This design was run with modified .lib files in place of the original ASAP7 PDK's. Gate delays, capacitances and power were changed (see the excerpt below), so these are not the results of the original ASAP7. The PDK's .lef, .gds and wire RC files are unchanged.

**src/rtl/vehicle_sensor_conditioner_pkg.sv**
```systemverilog
`default_nettype none
// +----------------------------------------------------------------------+
// | vehicle_sensor_conditioner_pkg                                       |
// | Shared lamp encoding and request-FSM state type for the side-street  |
// | vehicle sensor conditioner.                                          |
// | Revision: 1.0 - initial release                                      |
// +----------------------------------------------------------------------+
package vehicle_sensor_conditioner_pkg;

  // Lamp encoding shared with the traffic light controller; 2'b11 is unused
  // and is treated as not-green everywhere.
  localparam logic [1:0] RED    = 2'b00;
  localparam logic [1:0] YELLOW = 2'b01;
  localparam logic [1:0] GREEN  = 2'b10;

  typedef enum logic [1:0] {
    IDLE    = 2'd0,
    PENDING = 2'd1,
    SERVING = 2'd2
  } sensor_state_t;

  function automatic logic is_green(input logic [1:0] light);
    return light == GREEN;
  endfunction

endpackage
`default_nettype wire

```
**src/rtl/vehicle_sensor_conditioner_if.sv**
```systemverilog
`default_nettype none
// +----------------------------------------------------------------------+
// | vehicle_sensor_conditioner_if                                        |
// | Loop-detector input, side-street lamp input and the conditioned      |
// | request/status outputs, bundled for the conditioner.                 |
// | Revision: 1.0 - initial release                                      |
// +----------------------------------------------------------------------+
interface vehicle_sensor_conditioner_if #(
  parameter int CNT_W = 8
);
  logic             loop_raw;
  logic [1:0]       side_light;
  logic             sensor;
  logic             fault;
  logic [CNT_W-1:0] vehicle_count;

  // Environment side: drives the detector and lamp, observes the request.
  modport master (
    output loop_raw, side_light,
    input  sensor, fault, vehicle_count
  );

  // Conditioner side.
  modport slave (
    input  loop_raw, side_light,
    output sensor, fault, vehicle_count
  );
endinterface
`default_nettype wire

```
**src/rtl/vehicle_sensor_conditioner_sync_debounce.sv**
```systemverilog
`default_nettype none
// +----------------------------------------------------------------------+
// | sync_debounce                                                        |
// | Two-flop synchroniser followed by a stability-count debouncer.       |
// | Produces the debounced level and a one-cycle rising-edge pulse.      |
// | Revision: 1.0 - initial release                                      |
// +----------------------------------------------------------------------+
module sync_debounce #(
  parameter int DEBOUNCE = 4
) (
  input  wire logic clk,
  input  wire logic reset,
  input  wire logic d_async,
  output logic      level,
  output logic      rise
);

  localparam int CW = (DEBOUNCE < 2) ? 1 : $clog2(DEBOUNCE);

  logic          meta;
  logic          synced;
  logic          level_q;
  logic [CW-1:0] cnt;

  // Two-stage synchroniser for the asynchronous detector contact.
  always_ff @(posedge clk or posedge reset) begin
    if (reset) begin
      meta   <= 1'b0;
      synced <= 1'b0;
    end else begin
      meta   <= d_async;
      synced <= meta;
    end
  end

  // The level only follows the synced input after DEBOUNCE consecutive
  // disagreeing samples; any agreeing sample restarts the count.
  always_ff @(posedge clk or posedge reset) begin
    if (reset) begin
      level <= 1'b0;
      cnt   <= '0;
    end else if (synced == level) begin
      cnt <= '0;
    end else if (cnt == CW'(DEBOUNCE - 1)) begin
      level <= synced;
      cnt   <= '0;
    end else begin
      cnt <= cnt + 1'b1;
    end
  end

  // Delayed copy of the level for edge detection.
  always_ff @(posedge clk or posedge reset) begin
    if (reset) level_q <= 1'b0;
    else       level_q <= level;
  end

  assign rise = level & ~level_q;

endmodule
`default_nettype wire

```
**src/rtl/vehicle_sensor_conditioner.sv**
```systemverilog
`default_nettype none
// +----------------------------------------------------------------------+
// | vehicle_sensor_conditioner                                           |
// | Turns the raw side-street loop contact into a latched request held   |
// | until the side street is served; counts arrivals and forces a        |
// | fail-safe recall when the detector appears stuck on.                 |
// | Revision: 1.0 - initial release                                      |
// +----------------------------------------------------------------------+
module vehicle_sensor_conditioner
  import vehicle_sensor_conditioner_pkg::*;
#(
  parameter int DEBOUNCE     = 4,
  parameter int STUCK_CYCLES = 1024,
  parameter int CNT_W        = 8
) (
  input wire logic                   clk,
  input wire logic                   reset,
  vehicle_sensor_conditioner_if.slave bus
);

  localparam int SCNT_W = $clog2(STUCK_CYCLES + 1);

  logic             det;
  logic             det_rise;
  logic             green;
  sensor_state_t    state;
  sensor_state_t    state_next;
  logic [SCNT_W-1:0] scnt;
  logic             fault_q;
  logic             fault_set;
  logic             sensor_q;
  logic [CNT_W-1:0] count_q;

  sync_debounce #(
    .DEBOUNCE (DEBOUNCE)
  ) u_sync_debounce (
    .clk     (clk),
    .reset   (reset),
    .d_async (bus.loop_raw),
    .level   (det),
    .rise    (det_rise)
  );

  assign green = is_green(bus.side_light);

  // Request FSM state register.
  always_ff @(posedge clk or posedge reset) begin
    if (reset) state <= IDLE;
    else       state <= state_next;
  end

  // Request FSM transitions: a request is held until green, and re-raised
  // after green if the vehicle is still on the loop.
  always_comb begin
    state_next = state;
    case (state)
      IDLE:    if (det_rise) state_next = PENDING;
      PENDING: if (green)    state_next = SERVING;
      SERVING: if (!green)   state_next = det ? PENDING : IDLE;
      default:               state_next = IDLE;
    endcase
  end

  // Stuck-detector timer: continuous debounced-high cycles, saturating.
  always_ff @(posedge clk or posedge reset) begin
    if (reset)                                scnt <= '0;
    else if (!det)                            scnt <= '0;
    else if (scnt != SCNT_W'(STUCK_CYCLES))   scnt <= scnt + 1'b1;
  end

  // Fault rises on the same edge the timer reaches its limit.
  assign fault_set = det && (scnt == SCNT_W'(STUCK_CYCLES - 1));

  // Sticky fault flag; only reset clears it.
  always_ff @(posedge clk or posedge reset) begin
    if (reset) fault_q <= 1'b0;
    else       fault_q <= fault_q | fault_set;
  end

  // Registered request: pending state, or a permanent recall once faulted.
  always_ff @(posedge clk or posedge reset) begin
    if (reset) sensor_q <= 1'b0;
    else       sensor_q <= (state_next == PENDING) | fault_q | fault_set;
  end

  // Saturating arrival counter.
  always_ff @(posedge clk or posedge reset) begin
    if (reset)                           count_q <= '0;
    else if (det_rise && (count_q != '1)) count_q <= count_q + 1'b1;
  end

  assign bus.sensor        = sensor_q;
  assign bus.fault         = fault_q;
  assign bus.vehicle_count = count_q;

endmodule
`default_nettype wire

```
**src/flat_wrapper.sv**
```systemverilog
// flat-port wrapper written by rule: the top's interface ports become plain ports
module vehicle_sensor_conditioner_flat import vehicle_sensor_conditioner_pkg::*;
#(
  parameter int DEBOUNCE     = 4,
  parameter int STUCK_CYCLES = 1024,
  parameter int CNT_W        = 8
)
  (clk, reset, bus_loop_raw, bus_side_light, bus_sensor, bus_fault, bus_vehicle_count);
  vehicle_sensor_conditioner_if #(.CNT_W(CNT_W)) bus_i ();
  input wire logic clk;
  input wire logic reset;
  input wire logic [$bits(bus_i.loop_raw)-1:0] bus_loop_raw;
  input wire logic [$bits(bus_i.side_light)-1:0] bus_side_light;
  output wire logic [$bits(bus_i.sensor)-1:0] bus_sensor;
  output wire logic [$bits(bus_i.fault)-1:0] bus_fault;
  output wire logic [$bits(bus_i.vehicle_count)-1:0] bus_vehicle_count;
  assign bus_i.loop_raw = bus_loop_raw;
  assign bus_i.side_light = bus_side_light;
  assign bus_sensor = bus_i.sensor;
  assign bus_fault = bus_i.fault;
  assign bus_vehicle_count = bus_i.vehicle_count;
  vehicle_sensor_conditioner #(.DEBOUNCE(DEBOUNCE), .STUCK_CYCLES(STUCK_CYCLES), .CNT_W(CNT_W)) u_core (.clk(clk), .reset(reset), .bus(bus_i));
endmodule
```
**config.mk**
```make
export PLATFORM = asap7
export DESIGN_NAME = vehicle_sensor_conditioner_flat
export DESIGN_NICKNAME = d
export VERILOG_FILES = /design/src/rtl/vehicle_sensor_conditioner_pkg.sv /design/src/rtl/vehicle_sensor_conditioner_if.sv /design/src/rtl/vehicle_sensor_conditioner_sync_debounce.sv /design/src/rtl/vehicle_sensor_conditioner.sv /design/src/flat_wrapper.sv
export SDC_FILE = /design/constraint.sdc
export NUM_CORES = 1
export LEC_CHECK = 0
export BUFFER_PORTS_ARGS = -buffer_cell BUFx2_ASAP7_75t_R
export CAP_MARGIN = 20
export CORE_ASPECT_RATIO = 0.8
export CORE_MARGIN = 1.5
export CORE_UTILIZATION = 55
export CORNER = TC
export DETAILED_ROUTE_END_ITERATION = 12
export HOLD_SLACK_MARGIN = 5.0
export PLACE_DENSITY = 0.77
export SLEW_MARGIN = 10
export SYNTH_ARGS = -nofsm -noshare
export SYNTH_HDL_FRONTEND = slang
export SYNTH_SLANG_ARGS = --single-unit
export TC_NLDM_LIB_FILES = /design/modified/asap7sc7p5t_AO_RVT_TT_nldm_211120.lib /design/modified/asap7sc7p5t_INVBUF_RVT_TT_nldm_220122.lib /design/modified/asap7sc7p5t_OA_RVT_TT_nldm_211120.lib /design/modified/asap7sc7p5t_SIMPLE_RVT_TT_nldm_211120.lib /design/modified/asap7sc7p5t_SEQ_RVT_TT_nldm_220123.lib
```
**constraint.sdc**
```tcl
# times in ps, capacitances in fF
create_clock -name clk -period 250 [get_ports clk]
set_input_delay 50 -clock clk [delete_from_list [all_inputs] [get_ports clk]]
set_output_delay 50 -clock clk [all_outputs]
set_load 1 [all_outputs]
```
**asap7_excerpts/config.mk**
```make
# Excerpt of asap7/config.mk
# A value set with ?= is a default, which the design's own settings replace.
export DONT_USE_CELLS          = *x1p*_ASAP7* *xp*_ASAP7*
export DONT_USE_CELLS          += SDF* ICG*
export PLACE_DENSITY ?= 0.60
export MIN_ROUTING_LAYER       ?= M2
export MIN_CLK_ROUTING_LAYER   ?= M4
export MAX_ROUTING_LAYER       ?= M7
```
**asap7_excerpts/tech.lef**
```lef
# Excerpt of asap7/lef/asap7_tech_1x_201209.lef
LAYER M1
  TYPE ROUTING ;
  DIRECTION VERTICAL ;
  PITCH 0.036 ;
  WIDTH 0.018 ;
END M1
LAYER M2
  TYPE ROUTING ;
  DIRECTION HORIZONTAL ;
  WIDTH 0.018 ;
  PITCH 0.045 0.036 ;
END M2
LAYER M3
  TYPE ROUTING ;
  DIRECTION VERTICAL ;
  PITCH 0.036 ;
  WIDTH 0.018 ;
END M3
LAYER M4
  TYPE ROUTING ;
  DIRECTION HORIZONTAL ;
  PITCH 0.048 ;
  WIDTH 0.024 ;
END M4
LAYER M5
  TYPE ROUTING ;
  DIRECTION VERTICAL ;
  PITCH 0.048 ;
  WIDTH 0.024 ;
END M5
LAYER M6
  TYPE ROUTING ;
  DIRECTION HORIZONTAL ;
  PITCH 0.064 ;
  WIDTH 0.032 ;
END M6
LAYER M7
  TYPE ROUTING ;
  DIRECTION VERTICAL ;
  PITCH 0.064 ;
  WIDTH 0.032 ;
  TYPE ROUTING ;
  DIRECTION VERTICAL ;
END M7
# Excerpt of asap7/lef/asap7sc7p5t_28_R_1x_220121a.lef
SITE asap7sc7p5t
  CLASS CORE ;
  SIZE 0.054 BY 0.270 ;
END asap7sc7p5t
```
**asap7_excerpts/setRC.tcl**
```tcl
# Excerpt of asap7/setRC.tcl
# kohm/um and fF/um, for estimates until the routed wires are extracted.
set_layer_rc -layer M2 -resistance 4.62311E-02 -capacitance 1.84542E-01
set_layer_rc -layer M3 -resistance 3.63251E-02 -capacitance 1.53955E-01
set_layer_rc -layer M4 -resistance 2.03083E-02 -capacitance 1.89434E-01
set_layer_rc -layer M5 -resistance 1.93005E-02 -capacitance 1.71593E-01
set_layer_rc -layer M6 -resistance 1.18619E-02 -capacitance 1.76146E-01
set_layer_rc -layer M7 -resistance 1.25311E-02 -capacitance 1.47030E-01
set_wire_rc -signal -resistance 3.23151E-02 -capacitance 1.73323E-01
set_wire_rc -clock -resistance 5.13971E-02 -capacitance 1.44549E-01
```
**asap7_excerpts/modified/cells.lib**
```liberty
/* modified .lib (not the original values) */
/* An excerpt, not the whole library; the values are the modified ones that the flow read. It holds,
   for a selection of cell families, the type with the most instances after synthesis (run 1). It
   also covers part of the worst setup path after layout (run 1). Some of that path's arcs have
   their delay table, with only the index points near the path's slews and loads. Where several
   tables fit an arc's edges, the slowest sets its delay; tables that set no delay on this path are
   left out. Further tables are examples, with their first few index points only. Units and nominal
   conditions, the same in each file, are given once. Other cells, attributes and tables are
   omitted. */
/* /design/modified/asap7sc7p5t_AO_RVT_TT_nldm_211120.lib (modified) */
library (asap7sc7p5t_AO_RVT_TT_nldm_211120) {
  delay_model : table_lookup;
  capacitive_load_unit (1,ff);
  leakage_power_unit : "1pW";
  time_unit : "1ps";
  voltage_unit : "1V";
  nom_voltage : 0.7;
  lu_table_template (delay_template_7x7_x1) {
    variable_1 : input_net_transition;
    variable_2 : total_output_net_capacitance;
  }
  cell (AOI21x1_ASAP7_75t_R) {
    area : 0.11664;
    leakage_power () {
      value : 118.072;
    }
    pin (Y) {
      direction : output;
      function : "(!A1 * !B) + (!A2 * !B)";
      timing () {
        related_pin : "A1";
        timing_sense : negative_unate;
        timing_type : combinational;
        cell_rise (delay_template_7x7_x1) {
          index_1 ("5, 10, 20");
          index_2 ("0.36, 0.72");
          values ( \
            "7.23711, 8.59054", \
            "8.34178, 9.68238", \
            "9.99002, 11.6039" \
          );
        }
      }
    }
    pin (A1) {
      direction : input;
      capacitance : 1.03464;
      rise_capacitance : 1.02191;
      fall_capacitance : 1.03464;
    }
    pin (A2) {
      direction : input;
      capacitance : 0.895859;
      rise_capacitance : 0.895859;
      fall_capacitance : 0.895092;
    }
    pin (B) {
      direction : input;
      capacitance : 1.05496;
      rise_capacitance : 1.05496;
      fall_capacitance : 1.05313;
    }
  }
}
/* /design/modified/asap7sc7p5t_INVBUF_RVT_TT_nldm_220122.lib (modified) */
library (asap7sc7p5t_INVBUF_RVT_TT_nldm_211120) {
  lu_table_template (delay_template_7x7_x1) {
    variable_1 : input_net_transition;
    variable_2 : total_output_net_capacitance;
  }
  cell (BUFx2_ASAP7_75t_R) {
    area : 0.0729;
    leakage_power () {
      value : 133.697;
    }
    pin (Y) {
      direction : output;
      function : "A";
      timing () {
        related_pin : "A";
        timing_sense : positive_unate;
        timing_type : combinational;
        cell_rise (delay_template_7x7_x1) {
          index_1 ("5, 10");
          index_2 ("1.44, 2.88");
          values ( \
            "17.6533, 21.1095", \
            "19.5063, 22.89" \
          );
        }
      }
    }
    pin (A) {
      direction : input;
      capacitance : 0.518251;
      rise_capacitance : 0.518251;
      fall_capacitance : 0.518203;
    }
  }
  cell (INVx1_ASAP7_75t_R) {
    area : 0.04374;
    leakage_power () {
      value : 41.9502;
    }
    pin (Y) {
      direction : output;
      function : "!A";
      timing () {
        related_pin : "A";
        timing_sense : negative_unate;
        timing_type : combinational;
        cell_rise (delay_template_7x7_x1) {
          index_1 ("5, 10, 20");
          index_2 ("0.72, 1.44");
          values ( \
            "6.28551, 8.95554", \
            "7.91642, 10.5705", \
            "10.5498, 13.8944" \
          );
        }
      }
    }
    pin (A) {
      direction : input;
      capacitance : 0.613729;
      rise_capacitance : 0.613729;
      fall_capacitance : 0.613451;
    }
  }
}
/* /design/modified/asap7sc7p5t_OA_RVT_TT_nldm_211120.lib (modified) */
library (asap7sc7p5t_OA_RVT_TT_nldm_211120) {
  lu_table_template (delay_template_7x7_x1) {
    variable_1 : input_net_transition;
    variable_2 : total_output_net_capacitance;
  }
  cell (OA211x2_ASAP7_75t_R) {
    area : 0.11664;
    pin (Y) {
      direction : output;
      function : "(A1 * B * C) + (A2 * B * C)";
      timing () {
        related_pin : "B";
        timing_sense : positive_unate;
        timing_type : combinational;
        when : "(A1 * !A2 * C)";
        cell_rise (delay_template_7x7_x1) {
          index_1 ("5, 10, 20");
          index_2 ("1.44, 2.88, 5.76");
          values ( \
            "21.5054, 24.8225, 30.3574", \
            "22.5277, 25.8413, 31.3792", \
            "24.4411, 27.7531, 33.2856" \
          );
        }
      }
    }
    pin (A1) {
      direction : input;
      capacitance : 0.356307;
      rise_capacitance : 0.35268;
      fall_capacitance : 0.356307;
    }
    pin (A2) {
      direction : input;
      capacitance : 0.377343;
      rise_capacitance : 0.377155;
      fall_capacitance : 0.377343;
    }
    pin (B) {
      direction : input;
      capacitance : 0.287483;
      rise_capacitance : 0.287483;
      fall_capacitance : 0.282911;
    }
    pin (C) {
      direction : input;
      capacitance : 0.295251;
      rise_capacitance : 0.295251;
      fall_capacitance : 0.288975;
    }
  }
  cell (OAI21x1_ASAP7_75t_R) {
    area : 0.11664;
    leakage_power () {
      value : 128.878;
    }
    pin (Y) {
      direction : output;
      function : "(!A1 * !A2) + (!B)";
    }
    pin (A1) {
      direction : input;
      capacitance : 0.812052;
      rise_capacitance : 0.812052;
      fall_capacitance : 0.800847;
    }
    pin (A2) {
      direction : input;
      capacitance : 0.695323;
      rise_capacitance : 0.695323;
      fall_capacitance : 0.695268;
    }
    pin (B) {
      direction : input;
      capacitance : 0.913004;
      rise_capacitance : 0.911442;
      fall_capacitance : 0.913004;
    }
  }
}
/* /design/modified/asap7sc7p5t_SIMPLE_RVT_TT_nldm_211120.lib (modified) */
library (asap7sc7p5t_SIMPLE_RVT_TT_nldm_211120) {
  lu_table_template (delay_template_7x7_x1) {
    variable_1 : input_net_transition;
    variable_2 : total_output_net_capacitance;
  }
  power_lut_template (power_template_7x7_x1) {
    variable_1 : input_transition_time;
    variable_2 : total_output_net_capacitance;
  }
  cell (AND3x1_ASAP7_75t_R) {
    area : 0.08748;
    leakage_power () {
      value : 119.904;
    }
    pin (Y) {
      direction : output;
      function : "(A * B * C)";
      timing () {
        related_pin : "A";
        timing_sense : positive_unate;
        timing_type : combinational;
        cell_rise (delay_template_7x7_x1) {
          index_1 ("5, 10");
          index_2 ("0.72, 1.44");
          values ( \
            "13.1419, 15.4114", \
            "13.9194, 16.2172" \
          );
        }
      }
      internal_power () {
        related_pin : "C";
        rise_power (power_template_7x7_x1) {
          index_1 ("5, 10");
          index_2 ("0.72, 1.44, 2.88");
          values ( \
            "0.10288, 0.107368, 0.112192", \
            "0.0994972, 0.103779, 0.108632" \
          );
        }
      }
    }
    pin (A) {
      direction : input;
      capacitance : 0.471804;
      rise_capacitance : 0.471282;
      fall_capacitance : 0.471804;
    }
    pin (B) {
      direction : input;
      capacitance : 0.442412;
      rise_capacitance : 0.442412;
      fall_capacitance : 0.432881;
    }
    pin (C) {
      direction : input;
      capacitance : 0.441832;
      rise_capacitance : 0.441832;
      fall_capacitance : 0.431422;
    }
  }
  cell (NAND2x1_ASAP7_75t_R) {
    area : 0.08748;
    leakage_power () {
      value : 64.7772;
    }
    pin (Y) {
      direction : output;
      function : "(!A) + (!B)";
      timing () {
        related_pin : "B";
        timing_sense : negative_unate;
        timing_type : combinational;
        cell_rise (delay_template_7x7_x1) {
          index_1 ("20, 40");
          index_2 ("0.72, 1.44");
          values ( \
            "10.9129, 13.7595", \
            "14.5762, 18.4601" \
          );
        }
      }
    }
    pin (A) {
      direction : input;
      capacitance : 0.950576;
      rise_capacitance : 0.950576;
      fall_capacitance : 0.915812;
    }
    pin (B) {
      direction : input;
      capacitance : 0.950718;
      rise_capacitance : 0.949289;
      fall_capacitance : 0.950718;
    }
  }
  cell (NOR2x1_ASAP7_75t_R) {
    area : 0.08748;
    leakage_power () {
      value : 56.6233;
    }
    pin (Y) {
      direction : output;
      function : "(!A * !B)";
      timing () {
        related_pin : "A";
        timing_sense : negative_unate;
        timing_type : combinational;
        cell_rise (delay_template_7x7_x1) {
          index_1 ("5, 10, 20");
          index_2 ("0.72, 1.44");
          values ( \
            "5.60268, 7.29635", \
            "6.51035, 8.2174", \
            "7.95149, 9.85099" \
          );
        }
      }
    }
    pin (A) {
      direction : input;
      capacitance : 0.791074;
      rise_capacitance : 0.761357;
      fall_capacitance : 0.791074;
    }
    pin (B) {
      direction : input;
      capacitance : 0.803572;
      rise_capacitance : 0.803572;
      fall_capacitance : 0.801621;
    }
  }
  cell (OR4x1_ASAP7_75t_R) {
    area : 0.10206;
    leakage_power () {
      value : 101.263;
    }
    pin (Y) {
      direction : output;
      function : "(A) + (B) + (C) + (D)";
      timing () {
        related_pin : "D";
        timing_sense : positive_unate;
        timing_type : combinational;
        cell_fall (delay_template_7x7_x1) {
          index_1 ("10, 20, 40, 80");
          index_2 ("0.72, 1.44, 2.88");
          values ( \
            "34.6698, 38.4034, 44.4734", \
            "36.3851, 40.1379, 46.2073", \
            "39.5243, 43.2661, 49.3048", \
            "44.0295, 47.8883, 54.1665" \
          );
        }
      }
    }
    pin (A) {
      direction : input;
      capacitance : 0.441169;
      rise_capacitance : 0.441169;
      fall_capacitance : 0.438449;
    }
    pin (B) {
      direction : input;
      capacitance : 0.408373;
      rise_capacitance : 0.400395;
      fall_capacitance : 0.408373;
    }
    pin (C) {
      direction : input;
      capacitance : 0.405355;
      rise_capacitance : 0.397401;
      fall_capacitance : 0.405355;
    }
    pin (D) {
      direction : input;
      capacitance : 0.419752;
      rise_capacitance : 0.410546;
      fall_capacitance : 0.419752;
    }
  }
  cell (OR5x1_ASAP7_75t_R) {
    area : 0.11664;
    pin (Y) {
      direction : output;
      function : "(A) + (B) + (C) + (D) + (E)";
      timing () {
        related_pin : "B";
        timing_sense : positive_unate;
        timing_type : combinational;
        cell_fall (delay_template_7x7_x1) {
          index_1 ("20, 40");
          index_2 ("1.44, 2.88, 5.76");
          values ( \
            "44.1738, 50.8419, 61.7638", \
            "48.1534, 54.8159, 65.733" \
          );
        }
      }
    }
    pin (A) {
      direction : input;
      capacitance : 0.382329;
      rise_capacitance : 0.382329;
      fall_capacitance : 0.38132;
    }
    pin (B) {
      direction : input;
      capacitance : 0.347554;
      rise_capacitance : 0.339035;
      fall_capacitance : 0.347554;
    }
    pin (C) {
      direction : input;
      capacitance : 0.346324;
      rise_capacitance : 0.337562;
      fall_capacitance : 0.346324;
    }
    pin (D) {
      direction : input;
      capacitance : 0.346791;
      rise_capacitance : 0.33821;
      fall_capacitance : 0.346791;
    }
    pin (E) {
      direction : input;
      capacitance : 0.374399;
      rise_capacitance : 0.365197;
      fall_capacitance : 0.374399;
    }
  }
  cell (TIEHIx1_ASAP7_75t_R) {
    area : 0.04374;
    leakage_power () {
      value : 0.876833;
    }
    pin (H) {
      direction : output;
      function : "1";
    }
  }
  cell (XOR2x2_ASAP7_75t_R) {
    area : 0.16038;
    leakage_power () {
      value : 263.225;
    }
    pin (Y) {
      direction : output;
      function : "(A * !B) + (!A * B)";
      timing () {
        related_pin : "A";
        timing_sense : positive_unate;
        timing_type : combinational;
        when : "!B";
        cell_rise (delay_template_7x7_x1) {
          index_1 ("5, 10, 20");
          index_2 ("1.44, 2.88, 5.76");
          values ( \
            "22.8453, 26.7198, 33.36", \
            "24.0417, 27.9135, 34.5536", \
            "26.26, 30.1138, 36.7307" \
          );
        }
      }
      internal_power () {
        related_pin : "B";
        when : "!A";
        rise_power (power_template_7x7_x1) {
          index_1 ("5, 10");
          index_2 ("1.44, 2.88");
          values ( \
            "0.277283, 0.285954", \
            "0.273358, 0.282509" \
          );
        }
      }
    }
    pin (A) {
      direction : input;
      capacitance : 0.865587;
      rise_capacitance : 0.788798;
      fall_capacitance : 0.865587;
    }
    pin (B) {
      direction : input;
      capacitance : 0.913709;
      rise_capacitance : 0.913709;
      fall_capacitance : 0.906477;
    }
  }
}
/* /design/modified/asap7sc7p5t_SEQ_RVT_TT_nldm_220123.lib (modified) */
library (asap7sc7p5t_SEQ_RVT_TT_nldm_220123) {
  lu_table_template (delay_template_7x7) {
    variable_1 : input_net_transition;
    variable_2 : total_output_net_capacitance;
  }
  power_lut_template (passive_power_template_7x1) {
    variable_1 : input_transition_time;
  }
  cell (DFFASRHQNx1_ASAP7_75t_R) {
    area : 0.37908;
    leakage_power () {
      value : 222.187;
    }
    pin (QN) {
      direction : output;
      function : "IQN";
      timing () {
        related_pin : "CLK";
        timing_sense : non_unate;
        timing_type : rising_edge;
        cell_fall (delay_template_7x7) {
          index_1 ("20, 40");
          index_2 ("2.88, 5.76");
          values ( \
            "55.6758, 66.018", \
            "60.0399, 70.3852" \
          );
        }
      }
    }
    pin (CLK) {
      direction : input;
      capacitance : 0.342545;
      rise_capacitance : 0.342545;
      fall_capacitance : 0.341211;
      internal_power () {
        when : "(!D * !RESETN * !SETN * !QN)";
        rise_power (passive_power_template_7x1) {
          index_1 ("5, 10, 20");
          values ( \
            "0.331097, 0.327494, 0.321443" \
          );
        }
      }
    }
    pin (D) {
      direction : input;
      capacitance : 0.415642;
      rise_capacitance : 0.415642;
      fall_capacitance : 0.413479;
    }
    pin (RESETN) {
      direction : input;
      capacitance : 0.547445;
      rise_capacitance : 0.547445;
      fall_capacitance : 0.54562;
    }
    pin (SETN) {
      direction : input;
      capacitance : 0.798793;
      rise_capacitance : 0.797158;
      fall_capacitance : 0.798793;
    }
    ff (IQN,IQNN) {
      clear : "!SETN";
      clocked_on : "CLK";
      next_state : "!D";
      preset : "!RESETN";
    }
  }
}
```
The following results are with the modified .lib, not the original.
# Cells and area after synthesis (run 1), for the excerpt's cell types
[synth_cells_by_type]
columns = ["cell_type", "n", "area_um2"]
rows = [
  ["DFFASRHQNx1", 29, 10.993],
  ["INVx1", 18, 0.787],
  ["AND3x1", 10, 0.875],
  ["NAND2x1", 7, 0.612],
  ["OR4x1", 6, 0.612],
  ["XOR2x2", 5, 0.802],
  ["NOR2x1", 5, 0.437],
  ["OAI21x1", 4, 0.467],
  ["BUFx2", 4, 0.292],
  ["AOI21x1", 3, 0.350],
  ["OA211x2", 3, 0.350],
  ["OR5x1", 3, 0.350],
  ["TIEHIx1", 1, 0.044],
  ["other types (14)", 32, 3.339],
  ["all cells", 130, 20.310],
]

# Slew, load and delay along the final worst setup path (run 1)
# With extracted wires. A load is pins plus wire; the timer also models wire resistance, so a delay can differ from the table's value at that load.
[layout_launch]
kind = "reg-to-reg"
launch_clock_arrival_ps = 47.6
[layout_arcs]
columns = ["cell_type", "pins", "edges", "wire_delay_in_ps", "input_transition_ps", "load_cap_fF", "cell_delay_ps"]
rows = [
  ["DFFASRHQNx1", "CLK -> QN", "rise -> fall", 0.0, 22.8, 3.32, 57.7],
  ["OR5x1", "B -> Y", "fall -> fall", 0.3, 32.3, 3.58, 55.8],
  ["OR4x1", "D -> Y", "fall -> fall", 0.2, 34.5, 2.35, 46.1],
  ["NAND2x1", "B -> Y", "fall -> rise", 0.2, 24.0, 0.42, 10.4],
  ["OA211x2", "B -> Y", "rise -> rise", 0.0, 13.2, 0.59, 21.2],
]
[layout_path_end]
arrival_ps = 239.7
t_required_ps = 282.5
path_slack_ps = 42.7

The following results are with the modified .lib, not the original.
==> out/qor.txt, run 1 <==
CTS tree -> built
sequential power share -> 49.2%
synth unique cells -> 27
H-tree Lvls -> 2
final setup TNS -> 0 ps
CTS Root Cell -> BUFx2
die height -> 8.44 um
Comb pwr share -> 36.7%
largest net degree at the start of global routing -> 30
Layout area overhead -> 14.8%
postcts setup bufs -> 0
Final Cycle Share -> 82.9%
Clock Power Share -> 14.1%
P_leak -> 13.0 nW
CTS clk-pin slew, worst paths -> 24 ps
WL/cell -> 1.49 um
M4 Routed Length -> 31 um
Num CTS Buffers -> 5
Synth Area per Inst -> 0.156 um2
1st-iter DRT viols -> 23
fin nets -> 176
Layout Skew -> 4.26 ps
vias in the first global route -> 1162
IO Port Bufs -> 14
Seq/Total Area, Yosys -> 54.1%
routed length on M2 -> 124 um
arrival time worst endpoint -> 240 ps
Clk Latency, worst-skew pair -> 48 ps
commonest cells after routing, fill and taps aside -> DFFASRHQNx1 (29), TIEHIx1 (29), BUFx2 (21), INVx1 (19), AND3x1 (10)
critical path class -> register to register
setup slack after layout -> 42.7 ps
cts hold-fix bufs -> 1
core footprint -> 34.6 um2
cell taking the most area after synthesis -> DFFASRHQNx1
Period minus WS final -> 207 ps
dpl ws -> 50.0 ps
drt first pass iters -> 3
ant diodes -> 0
drt via density -> 6.13
post-CTS resize count -> 0
HP Class -> primary input to register
vias -> 1281
routed wire length on M3 -> 150 um
placed cell area -> 22.8 um2
I/O pin count -> 15
register bit count reported by yosys -> 29
Post-Layout Inst Area -> 23.3 um2
worst setup path startpoint -> u_core.scnt[1]
Hold Fails Final Rpt -> 0
Pint -> 341 uW
clk sinks -> 29
top post-synthesis cells by area -> DFFASRHQNx1 (54%), AND3x1 (4.3%), XOR2x2 (3.9%), INVx1 (3.9%), NAND2x1 (3.0%)
clk buf depth -> 2
share of layout cells above drive strength 1 -> 25.1%
Std-Cell Rows -> 19
DRC errors left -> 0
Ys Warns -> 1
switching power -> 136 uW
Max-Cap Viols -> 0
r2r startpoint -> u_core.scnt[1]
Synth top area share -> 54.1%
Worst Path Max Fanout -> 6
Overflow after GRT -> 0
status -> completed
worst hold slack -> 14.2 ps
DP HPWL -> 232 um
Slew Viols, Final -> 0
Cells after Synth -> 130
final setup fails -> 0
Die Span X -> 9.79 um
Setup crit end kind -> register
min-delay src -> bus_side_light[1]
Tot GR Track Use -> 5.15%
Startpoint Class -> register
Cell Area, Synth -> 20.3 um2
Worst VDD drop -> 3.88 mV
slew margin rel. -> 46.2%
GP Congestion -> 0.532
global-route wire length before repair -> 543 um
Worst Tran Pin Value -> 172 ps
Die ar. -> 82.6 um2
fmax -> 4.82 GHz
power per cell area -> 20500 nW/um2
total wire length -> 312 um
Routed Antenna Nets -> 0
Initial Util -> 58.7%
Req. time, crit path -> 282 ps
RSZ-0062 raised after global routing -> no
switching share of total power -> 28.6%
## metrics by stage
stage | utilization [%] | power (mW) | cells
global placement | 65.7 | 0.410 | 201
detailed placement | 65.7 | 0.414 | 201
global route | 67.3 | 0.495 | 209
CTS | 67.3 | 0.479 | 209
floorplan | - | 0.399 | 158
finish | 67.3 | 0.477 | 209
## final cells by class
class                   instances  area, um2
multi-input cells              72       7.51
well taps                      38       1.11
inverters                      19      0.860
repair buffers                 15       1.09
tie cells                      29       1.27
clock inverters                 1     0.0437
fillers                       198       11.3
clock buffers                   6      0.437
flip-flops and latches         29       11.0
## flip-flops by register name (all words and copies together) (netlist names)
name                            count
u_core.scnt                        11
u_core.bus.sensor                   1
u_core.u_sync_debounce.level        1
u_core.bus.fault                    1
u_core.u_sync_debounce.level_q      1
u_core.bus.vehicle_count            8
u_core.u_sync_debounce.synced       1
u_core.u_sync_debounce.meta         1
u_core.state                        2
u_core.u_sync_debounce.cnt          2
## worst paths after layout
kind | end | slack, ps | cells past startpoint
worst max-delay path | u_core.scnt[8] | 43 | 4
worst min-delay path | u_core.state[1] | 14 | 2
worst max register to register | u_core.scnt[8] | 43 | 4
worst min register to register | u_core.u_sync_debounce.synced | 33 | 1
max in group asynchronous | u_core.scnt[7] | 170 | 2
min in group asynchronous | u_core.bus.vehicle_count[5] | 51 | 2
## routing by layer
layer  track usage [%]  share of wire (%)
M3                9.64                 48
M7                   0                  0
M6                   0                  0
M4                2.56                9.9
M5                1.69                1.9
M2                11.4                 40
## cell usage after synthesis
cell type	instances
XOR2x2	5
AOI21x1	3
AND5x1	1
BUFx2	4
INVx3	1
INVx1	18
OR4x1	6
XNOR2x1	1
NOR3x1	1
TIEHIx1	1
BUFx3	2
OA21x2	2
OAI21x1	4
AOI22x1	1
BUFx6f	3
NAND2x1	7
AND4x1	2
DFFASRHQNx1	29
OR3x1	6
XNOR2x2	1
AND2x2	6
OR5x1	3
AND3x1	10
NOR2x1	5
AO21x1	1
OA211x2	3
OR2x2	4
## power by group through the flow
stage          clock, mW  sequential, mW  combinational (mW)
2_1_floorplan          0           0.228               0.170
3_3_place_gp           0           0.238               0.172
3_5_place_dp           0           0.239               0.175
4_1_cts           0.0678           0.235               0.176
5_1_grt           0.0725           0.238               0.184
6_report          0.0675           0.235               0.175
## kinds of logic after synthesis
group	after synthesis	synth area share, %
other	1	0.215
AND/OR/NAND/NOR	51	23.5
flip-flops	29	54.1
buffers and inverters	28	8.69
AO/OA/AOI/OAI	14	7.90
XOR/XNOR	7	5.60
## worst max-delay path: stages, from the launching register on
cell,delay (ps)
DFFASRHQNx1,58
OR5x1,56
OR4x1,46
NAND2x1,10
OA211x2,21
Power figures use the tool's default switching activity.
==> inputs of run 2 (changes only) <==
- CORE_UTILIZATION: 55 -> 52
- PLACE_DENSITY: 0.77 -> 0.76
- clock period: 250 -> 190 ps (I/O delays scaled with it)
The following results are with the modified .lib, not the original.
==> run 2 against run 1 <==
  * The flow now finishes with violations (negative setup slack)
  * Critical path depth stayed put
  * Fmax is 8.7% higher
  * Total power is 57% higher
==> out/qor.txt, run 2 (synthesized netlist as in run 1, its figures left out) <==
Final Cycle Share -> 100%
cell family with most CP delay -> simple AND/OR/NAND/NOR gates
drt first pass iters -> 2
commonest cells after routing, fill and taps aside -> DFFASRHQNx1 (29), TIEHIx1 (29), BUFx3 (26), BUFx2 (21), INVx1 (15)
fin util -> 69.0%
placed cells -> 219
sequential power share -> 39.3%
total wire length -> 337 um
DRC errors left -> 0
Layout Skew -> 4.01 ps
setup slack after layout -> -0.584 ps
arrival time worst endpoint -> 223 ps
Worst Path Max Fanout -> 5
Hold Fails Final Rpt -> 0
fmax -> 5.25 GHz
Worst VDD drop -> 7.20 mV
Max stage delay on crit path -> 54 ps
drt via density -> 5.76
I/O pin count -> 15
Req. time, crit path -> 223 ps
Die ar. -> 85.8 um2
switching share of total power -> 26.9%
fin cells -> 238
clk sinks -> 29
Setup crit end kind -> register
Worst Tran Pin Value -> 70.9 ps
Num CTS Buffers -> 5
Buf+Inv Stages, Crit Path -> 0
CTS Root Cell -> BUFx2
slew margin rel. -> 77.8%
largest net degree at the start of global routing -> 30
status -> finished with violations
DP HPWL -> 242 um
fin nets -> 202
Pint -> 546 uW
dpl ws -> 3.98 ps
global-route wire length before repair -> 559 um
power per cell area -> 28800 nW/um2
share of layout cells above drive strength 1 -> 37.4%
Die Span X -> 9.99 um
Slew Viols, Final -> 0
Period minus WS final -> 191 ps
crit path cell chain -> OR5x1 > OR4x1 > NAND2x1 > OA211x2
die height -> 8.59 um
core footprint -> 37.6 um2
1st-iter DRT viols -> 20
H-tree Lvls -> 2
IO Port Bufs -> 14
Initial Util -> 54.0%
GP Congestion -> 0.496
P_leak -> 17.1 nW
ant diodes -> 0
final setup fails -> 1
HP Class -> primary input to register
RSZ-0062 raised after global routing -> yes
Routed Antenna Nets -> 0
critical path's slowest cell -> OR5x1
Max-Cap Viols -> 0
critical path class -> register to register
vias -> 1370
final setup TNS -> -0.584 ps
CTS clk-pin slew, worst paths -> 24 ps
CTS tree -> built
Clock Power Share -> 13.5%
vias in the first global route -> 1201
Overflow after GRT -> 0
Tot GR Track Use -> 4.99%
Startpoint Class -> register
Clk Latency, worst-skew pair -> 47 ps
Comb pwr share -> 47.2%
switching power -> 201 uW
Std-Cell Rows -> 20
Largest Register -> u_core.scnt
Largest register FFs -> 11
clk buf depth -> 2
failing checks -> negative setup slack
WL/cell -> 1.42 um
Layout area overhead -> 27.9%
==> run 2: cell count changes in the layout (fill, tap and decap cells not counted), sizes merged <==
cell and change:
INV -1, BUF +28
==> run 2: repair_timing <==
action / in CTS / in global routing
hold endpoints to repair: 2 / 1
pin swaps: 0 / 1
setup endpoints to repair: 4 / 12
resized for setup: 2 / 9
setup buffers: 1 / 8
hold buffers: 2 / 1
==> run 2: worst paths after layout <==
kind	startpoint	endpoint	slack [ps]	depth (start not counted)
max	u_core.scnt[4]	u_core.scnt[8]	-0.6	4
min	bus_loop_raw	u_core.u_sync_debounce.meta	10	2
max reg2reg	u_core.scnt[4]	u_core.scnt[8]	-0.6	4
min reg2reg	u_core.u_sync_debounce.meta	u_core.u_sync_debounce.synced	37	1
max in group asynchronous	reset	u_core.scnt[1]	144	3
min in group asynchronous	reset	u_core.bus.vehicle_count[7]	22	3
==> run 2: area by class of cell <==
cell class,instances,area [um2]
fillers,195,11.6
flip-flops and latches,29,11.0
multi-input cells,72,7.51
repair buffers,41,3.51
tie cells,29,1.27
well taps,40,1.17
inverters,19,0.933
clock buffers,8,0.583
==> run 2: power by group through the flow <==
stage / sequential [mW] / combinational, mW / clock [mW]
6_report: 0.294 / 0.353 / 0.101
3_3_place_gp: 0.298 / 0.291 / 0
4_1_cts: 0.294 / 0.304 / 0.102
3_5_place_dp: 0.299 / 0.294 / 0
5_1_grt: 0.297 / 0.368 / 0.109
2_1_floorplan: 0.301 / 0.224 / 0
==> run 2: routing by layer <==
layer / vias to the layer above / track usage (%) / routed length [um]
M6: 0 / 0 / 0
M5: 0 / 1.40 / 9
M1: 527 / - / -
M7: - / 0 / 0
M2: 758 / 11.7 / 128
M4: 11 / 2.52 / 35
M3: 74 / 8.98 / 164
==> run 2: metrics by stage <==
step | hold slack (ps) | total power, mW | area [um2]
floorplan | 30.0 | 0.525 | 21.5
global placement | 37.6 | 0.589 | 24.2
detailed placement | 37.3 | 0.593 | 24.2
CTS | 5.95 | 0.700 | 25.1
global route | 5.42 | 0.775 | 26.0
finish | 9.58 | 0.748 | 26.0
==> inputs of run 3 (changes only) <==
- CORE_ASPECT_RATIO: 0.8 -> not set
The following results are with the modified .lib, not the original.
==> run 3 against run 2 <==
  * The flow still finishes with violations (negative setup slack)
  * Fmax increased by 0.25%
  * Total power decreased by 5.9%
  * Register-to-register slack about the same
  * Global-route usage decreased by 0.14 points
  * Critical endpoint unchanged
  * Largest power group unchanged
==> out/qor.txt, run 3 (synthesized netlist as in run 1, its figures left out) <==
I/O pin count -> 15
Post-Layout Inst Area -> 25.5 um2
power per cell area -> 27600 nW/um2
Startpoint Class -> register
Hold Fails Final Rpt -> 0
Final Cycle Share -> 100%
CTS clk-pin slew, worst paths -> 22 ps
Worst VDD drop -> 6.23 mV
WL/cell -> 1.38 um
final setup fails -> 1
placed cells -> 224
failing checks -> negative setup slack
critical path class -> register to register
Num CTS Buffers -> 5
Initial Util -> 55.1%
Setup crit end kind -> register
Layout area overhead -> 25.7%
arrival time worst endpoint -> 224 ps
routed wire length on M3 -> 164 um
Worst Path Max Fanout -> 5
Slew Viols, Final -> 0
largest net degree at the start of global routing -> 30
fmax -> 5.26 GHz
Tot GR Track Use -> 4.86%
HP Class -> primary input to register
setup slack after layout -> -0.114 ps
Die Span X -> 9.25 um
IO Port Bufs -> 14
status -> finished with violations
Overflow after GRT -> 0
Req. time, crit path -> 224 ps
Std-Cell Rows -> 22
drt via density -> 5.62
FILL cells -> 206
routed length on M2 -> 119 um
share of layout cells above drive strength 1 -> 34.7%
P_leak -> 16.4 nW
min-delay src -> bus_loop_raw
H-tree Lvls -> 2
drt first pass iters -> 2
RSZ-0062 raised after global routing -> yes
M4 Routed Length -> 33 um
fin nets -> 198
Layout Skew -> 3.01 ps
die height -> 9.25 um
clk buf depth -> 2
Period minus WS final -> 190 ps
placed cell area -> 24.4 um2
Die ar. -> 85.5 um2
Worst Tran Pin Value -> 66.8 ps
vias -> 1333
final setup TNS -> -0.114 ps
DRC errors left -> 0
core footprint -> 36.9 um2
DP HPWL -> 249 um
Max-Cap Viols -> 0
Clk Latency, worst-skew pair -> 47 ps
worst setup path startpoint -> u_core.scnt[0]
vias in the first global route -> 1296
slew margin rel. -> 79.1%
GP Congestion -> 0.515
commonest cells after routing, fill and taps aside -> DFFASRHQNx1 (29), TIEHIx1 (29), BUFx3 (22), BUFx2 (20), INVx1 (17)
ant diodes -> 0
worst hold slack -> 10.8 ps
1st-iter DRT viols -> 37
total wire length -> 327 um
Routed Antenna Nets -> 0
CTS Root Cell -> BUFx2
fin cells -> 237
Largest register FFs -> 11
r2r startpoint -> u_core.scnt[0]
CTS tree -> built
Largest Register -> u_core.scnt
clk sinks -> 29
global-route wire length before repair -> 547 um
run 3: cell types whose count changed in the layout (fill, tap and decap cells not counted):
cell | previous run | this run
INVx1 | 15 | 17
BUFx2 | 21 | 20
INVx3 | 3 | 2
BUFx6f | 2 | 1
BUFx3 | 26 | 22
run 3: what timing repair did:
| action | CTS | global route |
|---|---|---|
| hold buffers | 2 | 1 |
| pin swaps | 2 | 1 |
| resized for setup | 2 | 5 |
| endpoints found under the setup margin | 3 | 10 |
| setup buffers | 0 | 4 |
| endpoints found under the hold margin | 2 | 1 |
run 3: path summary, 6_finish.rpt:
check | to | slack [ps] | cells past startpoint
setup reg to reg | u_core.scnt[8] | -0.1 | 4
hold / removal | u_core.u_sync_debounce.meta | 11 | 2
setup / recovery | u_core.scnt[8] | -0.1 | 4
min in group asynchronous | u_core.bus.vehicle_count[7] | 24 | 3
max in group asynchronous | u_core.scnt[4] | 146 | 3
hold reg to reg | u_core.u_sync_debounce.synced | 35 | 1
run 3: routing by layer:
metal | vias up | track usage (%) | share of wire, %
M1 | 517 | - | -
M2 | 723 | 10.3 | 36
M3 | 81 | 9.58 | 50
M4 | 12 | 2.06 | 10
M5 | 0 | 1.90 | 2.8
M6 | 0 | 0 | 0
M7 | - | 0 | 0
run 3: worst max-delay path: stages (launching register included):
cell         delay, ps
DFFASRHQNx1         47
OR5x1               56
OR4x1               43
NAND2x1             10
OA211x2             20
run 3: final cells by class:
| class | instances | area (um2) | share of cell area, % |
|---|---|---|---|
| Clock inverter | 1 | 0.0437 | 0.171 |
| Sequential cell | 29 | 11.0 | 43.1 |
| Inverter | 19 | 0.904 | 3.54 |
| Timing Repair Buffer | 37 | 3.09 | 12.1 |
| Multi-Input combinational cell | 72 | 7.51 | 29.4 |
| Tie cell | 29 | 1.27 | 4.97 |
| Clock buffer | 6 | 0.437 | 1.71 |
| Tap cell | 44 | 1.28 | 5.03 |
run 3: report_power, final:
group | total [mW] | switching [mW] | internal, mW
clock network | 0.0882 | 0.0465 | 0.0417
logic | 0.325 | 0.114 | 0.211
registers | 0.291 | 0.0321 | 0.259
run 3: metrics by stage:
step | setup WS, ps | power [mW] | util [%]
2_1_floorplan | -19.7 | 0.525 | -
6_report | -0.114 | 0.704 | 69.2
3_3_place_gp | 5.60 | 0.593 | 66.2
3_5_place_dp | 2.05 | 0.598 | 66.2
5_1_grt | -4.79 | 0.727 | 69.2
4_1_cts | 0.115 | 0.686 | 68.0
